===== src/rtl/conv_pkg.sv =====
// Shared types for the conv line-buffer path: pixel format and the
// frame-sequencer state encoding.
package conv_pkg;
  localparam int PIXEL_W = 8;

  typedef logic [PIXEL_W-1:0] pixel_t;

  typedef enum logic [2:0] {
    IDLE,
    PRIME,
    RUN,
    FLUSH,
    DONE
  } lbx_ctrl_state_t;
endpackage


===== src/rtl/conv_lbx_ctrl_cnt.sv =====
// Push-position counter for the line-buffer sequencer: column wraps at
// W-1 and advances the row; flags end-of-line and the last real frame line.
module conv_lbx_ctrl_cnt #(
  parameter int W        = 640,
  parameter int LAST_ROW = 479,
  parameter int COL_W    = 10,
  parameter int ROW_W    = 9
) (
  input  logic             clk,
  input  logic             arst_n,
  input  logic             i_en,
  input  logic             i_clr,
  output logic [COL_W-1:0] o_col,
  output logic [ROW_W-1:0] o_row,
  output logic             o_eol,
  output logic             o_last
);
  logic [COL_W-1:0] r_col;
  logic [ROW_W-1:0] r_row;

  assign o_col  = r_col;
  assign o_row  = r_row;
  assign o_eol  = (r_col == COL_W'(W - 1));
  assign o_last = (r_row == ROW_W'(LAST_ROW));

  // Row keeps counting past the frame so the pad lines have their own rows.
  always_ff @(posedge clk or negedge arst_n) begin
    if (!arst_n) begin
      r_col <= '0;
      r_row <= '0;
    end else if (i_clr) begin
      r_col <= '0;
      r_row <= '0;
    end else if (i_en) begin
      if (o_eol) begin
        r_col <= '0;
        r_row <= r_row + 1'b1;
      end else begin
        r_col <= r_col + 1'b1;
      end
    end
  end
endmodule


===== src/rtl/conv_lbx_ctrl.sv =====
// Frame sequencer feeding conv_lbx: counts pixel positions, flags centred windows
// and pads HALF zero lines at frame end. Optional checking: CONV_LBX_CTRL_CHECK_EN.
module conv_lbx_ctrl
  import conv_pkg::*;
#(
  parameter int W      = 640,
  parameter int H      = 480,
  parameter int KERNEL = 3
) (
  input  logic                   clk,
  input  logic                   arst_n,
  input  logic                   s_vld_i,
  input  logic [PIXEL_W-1:0]     s_dat_i,
  input  logic                   s_sof_i,
  output logic                   s_rdy_o,
  input  logic                   stall_i,
  output logic                   lb_vld_o,
  output logic [PIXEL_W-1:0]     lb_dat_o,
  output logic                   lb_eol_o,
  output logic                   lb_stall_o,
  output logic                   win_vld_o,
  output logic [$clog2(H)-1:0]   win_row_o,
  output logic [$clog2(W)-1:0]   win_col_o,
  output logic                   frame_done_o,
  output logic                   err_o
);
  localparam int HALF   = (KERNEL - 1) / 2;
  localparam int COL_W  = $clog2(W);
  localparam int WIN_RW = $clog2(H);
  localparam int ROW_W  = $clog2(H + HALF + 1);

  localparam logic [ROW_W-1:0] ROW_HALF      = ROW_W'(HALF);
  localparam logic [ROW_W-1:0] ROW_PRIME_END = ROW_W'(HALF - 1);
  localparam logic [ROW_W-1:0] ROW_PAD_END   = ROW_W'(H + HALF - 1);

  lbx_ctrl_state_t r_state, w_state_nxt;

  logic             w_acc, w_push, w_win, w_clr, w_eol, w_last;
  logic [COL_W-1:0] w_col;
  logic [ROW_W-1:0] w_row;
  pixel_t           w_dat;

  logic             r_lb_vld, r_lb_eol, r_win_vld;
  pixel_t           r_lb_dat;
  logic [WIN_RW-1:0] r_win_row;
  logic [COL_W-1:0]  r_win_col;

  assign lb_stall_o   = stall_i;
  assign s_rdy_o      = !stall_i && (r_state inside {IDLE, PRIME, RUN});
  assign w_acc        = s_vld_i && s_rdy_o;
  assign frame_done_o = (r_state == DONE);
  assign w_win        = w_push && ((HALF == 0) || (r_state == RUN) || (r_state == FLUSH));

  conv_lbx_ctrl_cnt #(
    .W        (W),
    .LAST_ROW (H - 1),
    .COL_W    (COL_W),
    .ROW_W    (ROW_W)
  ) u_cnt (
    .clk    (clk),
    .arst_n (arst_n),
    .i_en   (w_push),
    .i_clr  (w_clr),
    .o_col  (w_col),
    .o_row  (w_row),
    .o_eol  (w_eol),
    .o_last (w_last)
  );

  always_ff @(posedge clk or negedge arst_n) begin
    if (!arst_n) r_state <= IDLE;
    else         r_state <= w_state_nxt;
  end

  // DONE never waits on stall so frame_done_o stays a single-cycle pulse.
  always_comb begin
    w_state_nxt = r_state;
    w_push      = 1'b0;
    w_clr       = 1'b0;
    w_dat       = s_dat_i;
    case (r_state)
      IDLE: begin
        if (w_acc && s_sof_i) begin
          w_push      = 1'b1;
          w_state_nxt = (HALF == 0) ? RUN : PRIME;
        end
      end
      PRIME: begin
        if (w_acc) begin
          w_push = 1'b1;
          if (w_eol && (w_row == ROW_PRIME_END)) w_state_nxt = RUN;
        end
      end
      RUN: begin
        if (w_acc) begin
          w_push = 1'b1;
          if (w_eol && w_last) w_state_nxt = (HALF == 0) ? DONE : FLUSH;
        end
      end
      FLUSH: begin
        w_dat = '0;
        if (!stall_i) begin
          w_push = 1'b1;
          if (w_eol && (w_row == ROW_PAD_END)) w_state_nxt = DONE;
        end
      end
      DONE: begin
        w_clr       = 1'b1;
        w_state_nxt = IDLE;
      end
      default: w_state_nxt = IDLE;
    endcase
  end

  // Output stage: one register between push decision and the line buffer.
  always_ff @(posedge clk or negedge arst_n) begin
    if (!arst_n) begin
      r_lb_vld  <= 1'b0;
      r_lb_dat  <= '0;
      r_lb_eol  <= 1'b0;
      r_win_vld <= 1'b0;
      r_win_row <= '0;
      r_win_col <= '0;
    end else begin
      r_lb_vld  <= w_push;
      r_lb_eol  <= w_push && w_eol;
      r_win_vld <= w_win;
      if (w_push) begin
        r_lb_dat  <= w_dat;
        r_win_row <= WIN_RW'(w_row - ROW_HALF);
        r_win_col <= w_col;
      end
    end
  end

  assign lb_vld_o  = r_lb_vld;
  assign lb_dat_o  = r_lb_dat;
  assign lb_eol_o  = r_lb_eol;
  assign win_vld_o = r_win_vld;
  assign win_row_o = r_win_row;
  assign win_col_o = r_win_col;

`ifdef CONV_LBX_CTRL_CHECK_EN
  logic r_err;
  logic w_sof_misplaced, w_origin_no_sof;

  assign w_sof_misplaced = w_acc && s_sof_i && (r_state != IDLE);
  assign w_origin_no_sof = w_push && (w_col == '0) && (w_row == '0) && !s_sof_i;

  always_ff @(posedge clk or negedge arst_n) begin
    if (!arst_n)                                 r_err <= 1'b0;
    else if (w_sof_misplaced || w_origin_no_sof) r_err <= 1'b1;
  end

  always @(posedge clk) begin
    if (arst_n) begin
      assert (!$isunknown(s_vld_i));
      assert (!w_origin_no_sof);
    end
  end

  assign err_o = r_err;
`else
  assign err_o = 1'b0;
`endif
endmodule

===== config.mk =====
export PLATFORM = ihp-sg13g2
export DESIGN_NAME = conv_lbx_ctrl
export DESIGN_NICKNAME = d
export VERILOG_FILES = /design/src/rtl/conv_pkg.sv /design/src/rtl/conv_lbx_ctrl_cnt.sv /design/src/rtl/conv_lbx_ctrl.sv
export SDC_FILE = /design/constraint.sdc
export NUM_CORES = 1
export LEC_CHECK = 0
export BUFFER_PORTS_ARGS = -buffer_cell sg13g2_buf_4
export CAP_MARGIN = 20
export CORE_MARGIN = 24
export CORE_UTILIZATION = 50
export DETAILED_ROUTE_END_ITERATION = 12
export GPL_ROUTABILITY_DRIVEN = 1
export PLACE_DENSITY = 0.75
export SLEW_MARGIN = 10
export SYNTH_ARGS = -nofsm -noshare
export SYNTH_HDL_FRONTEND = slang
export SYNTH_SLANG_ARGS = --single-unit

===== constraint.sdc =====
create_clock -name clk -period 1.8 [get_ports clk]
set_clock_uncertainty 0.2 [all_clocks]
set_input_delay 0.18 -clock clk [delete_from_list [all_inputs] [get_ports clk]]
set_output_delay 0.18 -clock clk [all_outputs]
set_load 0.05 [all_outputs]

==> metrics.csv, run 1 <==
metric,value,unit
status,completed,
worst_setup_path_end_kind,flop,
wl_per_cell,24.7,µm
yosys.area.top_type,dfrbpq_1,
grt_overflow,0,
initial_core_util,52.3,%
antenna_found_initial,0,
grt_max_degree,9,
synth_commonest_cells,"dfrbpq_1, nor2_1, inv_1",
fmax,605,MHz
p_per_area,495,mW/mm²
ys_seq_area_share,56.8,%
path_buf_inv,2,
critPathMaxFanout,6,
clk_latency,0.23,ns
nNetsFinal,330,
crit_chain,nand4_1 > nor4_1 > buf_1 > buf_1 > and4_1 > nand4_1 > o21ai_1,
fin_crit_sh,91.9,%
drive_gt1_share,19.4,%
rows,24,
criticalPathCategory,reg -> reg,
r2r_setup_slack,0.15,ns
ys.flop_type,dfrbpq_1,
tapCellCount,0,
cap_viol_max_count,0,
fp.dieH,143,µm
synth_top_area_share,56.8,%
crit_slowest_cell,dfrbpq_1,
dieWidth,143,µm
setup_viol,0,
yosysMostFrequentCell,dfrbpq_1,
dr.pass1.iters,4,
drc_errors,0,
hold_path.class,in -> reg,
gp_congestion,0.487,
p_leak,232,nW
cts_setup_buffers,0,
required,1.70,ns
diodes,0,
core_region_area,0.00858,mm²
timing.rr.start,u_cnt.o_col[0],
syn_avg_cell_area,18.5,µm²
finalWirelength,7.89,mm
dieArea,0.0204,mm²
top_level_ports,47,
cts.clk_slew.worst_paths,0.05,ns
io_buffers,45,
ant_nets,0,
post-route-cell-area,0.00547,mm²
tritoncts,built,
netlist_instances,243,
rsz0062_at_grt,false,
worstSetupStartpoint,u_cnt.o_col[0],
placed_cell_area,0.00517,mm²
synth_area,0.00448,mm²
synth-seq-cells,52,
max_stage_delay,0.26,ns
yosysUniqueCellTypes,31,
final_util,63.8,%
ir_drop,0.00321,V
synth_nets,256,
grt_pass1_vias,2014,
clockBufferDepth,2,
min-delay-start,s_vld_i,
cts_resized,0,
track_usage,5.59,%
hold_viol_final,0,
cts_buffers,9,
metal2_length,4.35,mm
area_growth,22.1,%
period_needed,1.65,ns
metal4WireLength,168,µm
critPathLaunchType,flop,
cts_root_buf,buf_4,
ys_warn_count,1,
worstPathArrival,1.55,ns
path_delay_family,simple AND/OR/NAND/NOR gates,
max_slew.worst_pin.slew,0.373,ns
grt_pass1_wl,12.7,mm
vias,1886,
drv_fanout,0,
htreeDepth,3,
dp_hpwl,5.94,mm
drt_first_iter_violations,114,
slew_headroom,85.1,%
setup_tns,0,ns
ys_top_cells_by_area,"dfrbpq_1, mux2_1, nor2_1",
maxSlewViolCount,0,
metal3_length,3.36,mm
clock-sinks,52,
viasPerCell,5.91,
[area by class of cell]
| type | instances | area (µm²) |
|---|---|---|
| Clock inverter | 4 | 21.8 |
| Timing Repair Buffer | 77 | 969 |
| Inverter | 19 | 105 |
| Multi-Input combinational cell | 157 | 1690 |
| Fill cell | 422 | 3100 |
| Sequential cell | 52 | 2550 |
| Clock buffer | 9 | 131 |
| Tie cell | 1 | 7.26 |
[stage by stage]
stage / total power [mW] / hold slack (ns) / setup slack, ns / cells
detailed placement: 2.28 / 0.0964 / 0.198 / 297
CTS: 2.73 / 0.0541 / 0.133 / 319
floorplan: 2.09 / 0.0770 / 0.393 / 243
global route: 2.82 / 0.0728 / 0.0308 / 319
finish: 2.71 / 0.0682 / 0.146 / 319
global placement: 2.27 / 0.0931 / 0.200 / 297
[cells in the final DEF, fill, tap and decap left out, types with 7 or more instances in the layout]
| cell | count |
|---|---|
| xnor2_1 | 7 |
| nand2_1 | 13 |
| dlygate4sd3_1 | 9 |
| o21ai_1 | 13 |
| xor2_1 | 11 |
| dfrbpq_1 | 52 |
| buf_1 | 22 |
| nand3_1 | 8 |
| nor3_1 | 7 |
| a21oi_1 | 13 |
| mux2_1 | 13 |
| buf_4 | 54 |
| nand4_1 | 9 |
| a22oi_1 | 8 |
| nor2_1 | 26 |
| inv_1 | 22 |
[what timing repair did]
item                                   CTS  global route
endpoints found under the hold margin   12             0
setup endpoints to repair                0             0
hold buffers                             9             0
[worst register-to-register path, stage delays in order (launching register included)]
cell,delay (ns)
dfrbpq_1,0.26
nand4_1,0.17
nor4_1,0.20
buf_1,0.19
buf_1,0.16
and4_1,0.16
nand4_1,0.13
o21ai_1,0.07
[flip-flops by register name, summed over array words and instances (netlist names)]
name and cells:
win_row_o 9, lb_dat_o 8, lb_vld_o 1, u_cnt.o_col 10, r_state 3, lb_eol_o 1, win_col_o 10, win_vld_o 1
u_cnt.o_row 9
[cell families (layout without fill, tap and decap cells)]
kind of cell / after synthesis / after routing / synth area share, %
and+or+nand+nor: 88 / 88 / 18.3
DFF: 52 / 52 / 56.8
AOI/OAI and AO/OA: 38 / 38 / 8.41
buffers and inverters: 33 / 109 / 5.26
xor gates and xnor gates: 18 / 18 / 5.83
muxes: 13 / 13 / 5.26
other: 1 / 1 / 0.162
[final timing paths]
kind / end / depth (start not counted)
max in group asynchronous: win_row_o[0] / 4
max: r_state[1] / 7
min reg2reg: win_row_o[4] / 2
max reg2reg: r_state[1] / 7
min: win_vld_o / 5
min in group asynchronous: win_row_o[6] / 2
[power by group]
part           internal (mW)  switching, mW  total [mW]
clock network          0.191          0.249       0.441
registers               1.73         0.0854        1.82
logic                  0.191          0.258       0.450
[per-layer routing]
layer   up-vias  GRT usage (%)  part of all wire [%]
Metal1     1020              -                     -
Metal2      839           14.6                    55
Metal3       27           8.42                    43
Metal4        0         0.0920                   2.1
Metal5        -              0                     0
Power figures use the tool's default switching activity.
==> run 2, diff against run 1 <==
--- a/config.mk
+++ b/config.mk
@@ -16,3 +16,4 @@
 export SYNTH_ARGS = -nofsm -noshare
 export SYNTH_HDL_FRONTEND = slang
 export SYNTH_SLANG_ARGS = --single-unit
+export TNS_END_PERCENT = 50
==> constraint.sdc (replaced) <==
create_clock -name clk -period 1.9 [get_ports clk]
set_clock_uncertainty 0.2 [all_clocks]
set_input_delay 0.19 -clock clk [delete_from_list [all_inputs] [get_ports clk]]
set_output_delay 0.19 -clock clk [all_outputs]
set_load 0.05 [all_outputs]
==> run 2 against run 1 <==
  * Register-to-register slack gained 0.16 ns
  * Global-route usage shrank 0.21 points
  * Final cell count is the same
  * Die area is the same
  * Critical endpoint is now u_cnt.o_row[2]
==> metrics.csv, run 2 (synthesis results as in run 1) <==
metric,value,unit,change
slew_headroom,88.7,%,+3.6 points
viasPerCell,6.00,,+1.4%
layout_commonest_cell,buf_4,,
fin_crit_sh,84.0,%,-7.9 points
dr.pass1.iters,4,,unchanged
p_leak,229,nW,-1.4%
clock-sinks,52,,unchanged
post-route-cell-area,0.00548,mm²,+0.17%
diodes,0,,unchanged
hold_end,win_vld_o,,
cap_viol_max_count,0,,unchanged
grt_pass1_vias,1993,,-1.0%
htreeDepth,3,,unchanged
r2r_end,u_cnt.o_row[2],,
hold_viol_final,0,,unchanged
min-delay-start,s_vld_i,,
grt_overflow,0,,unchanged
r2r_setup_slack,0.30,ns,+0.16 ns
top_level_ports,47,,unchanged
area_growth,22.3,%,
hold_depth,5,,unchanged
grt_max_degree,9,,unchanged
required,1.79,ns,+0.09 ns
timing.rr.start,u_cnt.o_col[0],,
cts_root_buf,buf_4,,
dieArea,0.0204,mm²,unchanged
rows,24,,unchanged
swShare,21.8,%,-0.088 points
ant_nets,0,,unchanged
tapCellCount,0,,unchanged
final_util,63.9,%,+0.11 points
p_per_area,467,mW/mm²,-5.5%
clockBufferDepth,2,,unchanged
cts.clk_slew.worst_paths,0.05,ns,about the same
status,completed,,
drv_fanout,0,,unchanged
hold_ws,0.0727,ns,+0.00452 ns
hold_path.class,in -> reg,,
dp_hpwl,5.96,mm,+0.37%
critPathMaxFanout,8,,+2
setup_tns,0,ns,unchanged
period_needed,1.60,ns,-0.0581 ns
drive_gt1_share,19.4,%,unchanged
critPathLaunchType,flop,,
power,2.56,mW,-5.4%
p_int,2.00,mW,-5.3%
io_buffers,45,,unchanged
p_sw,559,µW,-5.8%
worstPathArrival,1.48,ns,-0.07 ns
p_comb_share,16.7,%,about the same
cts_buffers,9,,unchanged
ir_drop,0.00303,V,-5.7%
finalWirelength,7.70,mm,-2.4%
max_slew.worst_pin.slew,0.283,ns,-0.0901 ns
drt_first_iter_violations,86,,-25%
core_region_area,0.00858,mm²,unchanged
grt_pass1_wl,12.2,mm,-3.9%
seqPwrFrac,67.1,%,about the same
placed_cell_area,0.00517,mm²,about the same
pwr-share-clk,16.3,%,about the same
tritoncts,built,,
worst_setup_path_end_kind,flop,,
criticalPathCategory,reg -> reg,,
drc_errors,0,,unchanged
rsz0062_at_grt,false,,
fp.dieH,143,µm,unchanged
dieWidth,143,µm,unchanged
track_usage,5.38,%,-0.21 points
ff2ff_path_depth,5,,-2
fmax,627,MHz,+3.6%
clk_latency,0.23,ns,about the same
maxSlewViolCount,0,,unchanged
vias,1913,,+1.4%
nNetsFinal,330,,unchanged
final_cell_mix,"buf_4, dfrbpq_1, nor2_1, buf_1, inv_1",,
setup_viol,0,,unchanged
gp_congestion,0.483,,-0.64%
wl_per_cell,24.1,µm,-2.4%
antenna_found_initial,0,,unchanged
initial_core_util,52.3,%,unchanged
-- run 2: cell types whose count changed in the layout (fill, tap and decap cells not counted) --
cell	previous run	this run
buf_1	22	23
buf_2	1	0
nor4_1	1	0
nor4_2	2	3
-- run 2: what timing repair did --
item / in CTS / in global routing
setup endpoints to repair: 0 / 1
endpoints found under the hold margin: 11 / 0
setup buffers: 0 / 0
hold buffers: 9 / 0
gates resized for setup: 0 / 1
-- run 2: area by class of cell --
type	instances	area [µm²]
clock buffer	9	131
clock inverter	4	21.8
fill	426	3100
inverter	19	105
multi-input combinational	157	1700
sequential	52	2550
tie	1	7.26
timing repair buffer	77	967
-- run 2: worst max-delay path by stage --
stage	from	end	depth (start not counted)	slack [ns]
finish	u_cnt.o_col[0]	u_cnt.o_row[2]	5	0.30
floorplan	r_state[1]	r_state[0]	6	0.49
global placement	u_cnt.o_col[0]	u_cnt.o_row[6]	5	0.30
CTS	u_cnt.o_col[0]	u_cnt.o_row[2]	5	0.18
global route	u_cnt.o_col[0]	u_cnt.o_row[2]	6	0.14
detailed placement	u_cnt.o_col[0]	u_cnt.o_row[2]	5	0.21
-- run 2: metal layers --
layer	global-route usage (%)	routed length [µm]	vias to the layer above
Metal1	-	-	1023
Metal5	0	0	-
Metal3	8.15	3280	30
Metal2	14.1	4280	860
Metal4	0	140	0
-- run 2: per-stage QoR --
stage / setup slack (ns) / instances
after floorplan: 0.493 / 243
after global placement: 0.299 / 297
after detailed placement: 0.207 / 297
after CTS: 0.177 / 319
after global routing: 0.142 / 319
final: 0.304 / 319
-- run 2: power by group through the flow --
stage	registers (mW)	clock network (mW)	logic, mW
global placement	1.74	0	0.418
CTS	1.72	0.428	0.436
finish	1.72	0.417	0.427
global route	1.73	0.462	0.462
floorplan	1.86	0	0.113
detailed placement	1.74	0	0.425
-- run 2: worst max-delay path, cell delays in order (launching register included) --
cell	delay, ns
dfrbpq_1	0.24
nand4_1	0.19
nor4_2	0.31
and2_1	0.25
nand4_1	0.17
o21ai_1	0.09
==> run 3, diff against run 2 <==
--- a/config.mk
+++ b/config.mk
@@ -5,6 +5,7 @@
 export SDC_FILE = /design/constraint.sdc
 export NUM_CORES = 1
 export LEC_CHECK = 0
+export ABC_AREA = 1
 export BUFFER_PORTS_ARGS = -buffer_cell sg13g2_buf_4
 export CAP_MARGIN = 20
 export CORE_MARGIN = 24
==> constraint.sdc (replaced) <==
create_clock -name clk -period 1.6 [get_ports clk]
set_clock_uncertainty 0.2 [all_clocks]
set_input_delay 0.16 -clock clk [delete_from_list [all_inputs] [get_ports clk]]
set_output_delay 0.16 -clock clk [all_outputs]
set_load 0.05 [all_outputs]
==> run 3 against run 2 <==
  * Wire length shrank 2.6%
  * Clock-buffer cell count unchanged
  * Flip-flop and latch count did not move
  * Global-route usage is 0.22 points higher
  * Clock power grew 15%
  * Sequential power up 35%
  * Fmax is 9.5% higher
  * Register-to-register slack got worse by 0.16 ns
  * Setup slack got worse by 0.16 ns
  * Area after synthesis decreased by 0.89%
  * Die area decreased by 0.59%
  * Critical path type unchanged
==> metrics.csv, run 3 <==
metric,value,unit,change
status,completed,,
yosysUniqueCellTypes,28,,-9.7%
highest_layer,Metal4,,
dp_hpwl,5.95,mm,-0.21%
yosys.area.top_type,dfrbpq_1,,
path_buf_inv,0,,unchanged
yosysMostFrequentCell,dfrbpq_1,,
worst_setup_path_end_kind,flop,,
netlist_instances,263,,+8.2%
metal4WireLength,47,µm,-66%
synth_area,0.00444,mm²,-0.89%
max_stage_delay,0.21,ns,-0.10 ns
fmax,686,MHz,+9.5%
slew_headroom,91.8,%,+3.1 points
p_per_area,735,mW/mm²,+57%
rows,24,,unchanged
dr.pass1.iters,4,,unchanged
ys_seq_area_share,57.3,%,+0.51 points
ys_warn_count,1,,unchanged
grt_overflow,0,,unchanged
clockBufferDepth,2,,unchanged
ys.flop_type,dfrbpq_1,,
worstPathArrival,1.37,ns,-0.11 ns
area_growth,24.7,%,
final_cell_mix,"buf_4, dfrbpq_1, nor2_1, inv_1, nand2_1",,
crit_slowest_cell,dfrbpq_1,,
track_usage,5.60,%,+0.22 points
top_level_ports,47,,unchanged
cts_root_buf,buf_4,,
antenna_found_initial,0,,unchanged
drv_fanout,0,,unchanged
clock-sinks,52,,unchanged
rsz0062_at_grt,false,,
critPathLaunchType,flop,,
wl_per_cell,21.6,µm,-11%
max_slew.worst_pin.slew,0.205,ns,-0.0787 ns
tapCellCount,0,,unchanged
drc_errors,0,,unchanged
cap_viol_max_count,0,,unchanged
synth-seq-cells,52,,unchanged
layout_commonest_cell,buf_4,,
path_delay_family,simple AND/OR/NAND/NOR gates,,
criticalPathCategory,reg -> reg,,
hold_viol_final,0,,unchanged
maxSlewViolCount,0,,unchanged
tritoncts,built,,
metal3_length,3.57,mm,+8.8%
synth_nets,276,,+7.8%
clk_latency,0.23,ns,about the same
hold_ws,0.0956,ns,+0.0229 ns
drt_first_iter_violations,146,,+70%
nNetsFinal,358,,+8.5%
critPathMaxFanout,7,,-1
crit_chain,nand3_1 > nor2b_1 > nand2_1 > nor2b_2 > nand2_2 > nand2_2 > a21oi_1 > nor3_2,,
ant_nets,0,,unchanged
p_leak,221,nW,-3.2%
diodes,0,,unchanged
ff2ff_path_depth,8,,+3
synth_commonest_cells,"dfrbpq_1, nor2_1, nand2_1",,
grt_pass1_vias,2085,,+4.6%
core_region_area,0.00853,mm²,-0.51%
grt_pass1_wl,12.7,mm,+3.8%
dieWidth,142,µm,-0.30%
fp.dieH,142,µm,-0.30%
htreeDepth,3,,unchanged
initial_core_util,52.1,%,-0.20 points
finalWirelength,7.50,mm,-2.6%
power,4.07,mW,+59%
io_buffers,45,,unchanged
setup_viol,0,,unchanged
syn_avg_cell_area,16.9,µm²,-8.4%
ys_top_cells_by_area,"dfrbpq_1, nor2_1, nand2_1",,
required,1.51,ns,-0.28 ns
drive_gt1_share,26.2,%,+6.8 points
gp_congestion,0.499,,+3.1%
cts.clk_slew.worst_paths,0.05,ns,about the same
grt_max_degree,9,,unchanged
vias,1895,,-0.94%
setup_tns,0,ns,unchanged
cts_buffers,9,,unchanged
period_needed,1.46,ns,-0.138 ns
hold_depth,2,,-3
critical_path_depth,8,,+3
viasPerCell,5.46,,-8.9%
crit_top_cell,nand2_2,,
hold_path.class,reg -> reg,,
synth_top_area_share,57.3,%,+0.51 points
dieArea,0.0202,mm²,-0.59%
fin_crit_sh,91.1,%,+7.1 points
ir_drop,0.00854,V,+180%
metal2_length,3.88,mm,-9.3%
[run 3: cell types whose count changed in the layout (fill, tap and decap cells not counted), sizes merged, moves of 6 or more]
cell / delta
mux2: -6
nand2: +24
nor3: +11
inv: +14
xor2: -11
a22oi: -6
o21ai: +9
nor2: +13
[run 3: power by group]
| group | internal (mW) | switching, mW | total [mW] |
|---|---|---|---|
| sequential | 2.19 | 0.138 | 2.33 |
| clock | 0.215 | 0.263 | 0.478 |
| combinational | 0.499 | 0.761 | 1.26 |
| total | 2.91 | 1.16 | 4.07 |
[run 3: metal layers]
layer | vias up | track usage, %
Metal5 | - | 0
Metal4 | 0 | 0
Metal2 | 819 | 13.7
Metal3 | 16 | 9.17
Metal1 | 1060 | -
[run 3: cell families (layout without fill, tap and decap cells)]
kind of cell	count (synthesis)	in the layout	synth area share (%)
and+or+nand+nor	116	116	23.1
muxes	7	7	2.86
other	1	1	0.163
DFF	52	52	57.3
buffers and inverters	41	125	6.17
xor gates and xnor gates	5	5	1.63
AOI/OAI and AO/OA	41	41	8.74
[run 3: path summary, 6_finish.rpt]
| kind | from | to | slack (ns) |
|---|---|---|---|
| worst max-delay path | u_cnt.o_col[0] | u_cnt.o_row[7] | 0.14 |
| worst min-delay path | lb_dat_o[2] | lb_dat_o[2] | 0.1 |
| worst max register to register | u_cnt.o_col[0] | u_cnt.o_row[7] | 0.14 |
| worst min register to register | lb_dat_o[2] | lb_dat_o[2] | 0.1 |
| max in group asynchronous | arst_n | lb_vld_o | 0.47 |
| min in group asynchronous | arst_n | lb_dat_o[0] | 0.30 |
[run 3: area by class of cell]
| class | instances | area, µm² |
|---|---|---|
| Inverter | 33 | 194 |
| Tie cell | 1 | 7.26 |
| Clock inverter | 4 | 21.8 |
| Sequential cell | 52 | 2550 |
| Multi-Input combinational cell | 169 | 1630 |
| Clock buffer | 9 | 131 |
| Fill cell | 446 | 3000 |
| Timing Repair Buffer | 79 | 1010 |
[run 3: tightest hold or removal path: cells and delay by family, from the launching register on]
| family | cells | cell delay, ns |
|---|---|---|
| compound gates | 1 | 0.04 |
| flops | 1 | 0.19 |
| simple gates | 1 | 0.04 |
[run 3: metrics by stage]
step                      util, %  setup WS, ns  area [µm²]  instances
final                        64.9         0.143        5540        347
after global routing         64.9      0.000384        5540        347
after CTS                    64.3        0.0462        5490        343
after detailed placement     60.8        0.0562        5190        321
after global placement       60.8         0.153        5190        321
after floorplan                 -         0.108        4440        263
[run 3: timing repair]
| item | in CTS | in global routing |
|---|---|---|
| endpoints found under the setup margin | 0 | 11 |
| gates resized for setup | 0 | 4 |
| setup buffers | 0 | 4 |
| hold endpoints to repair | 13 | 0 |
| hold buffers | 9 | 0 |
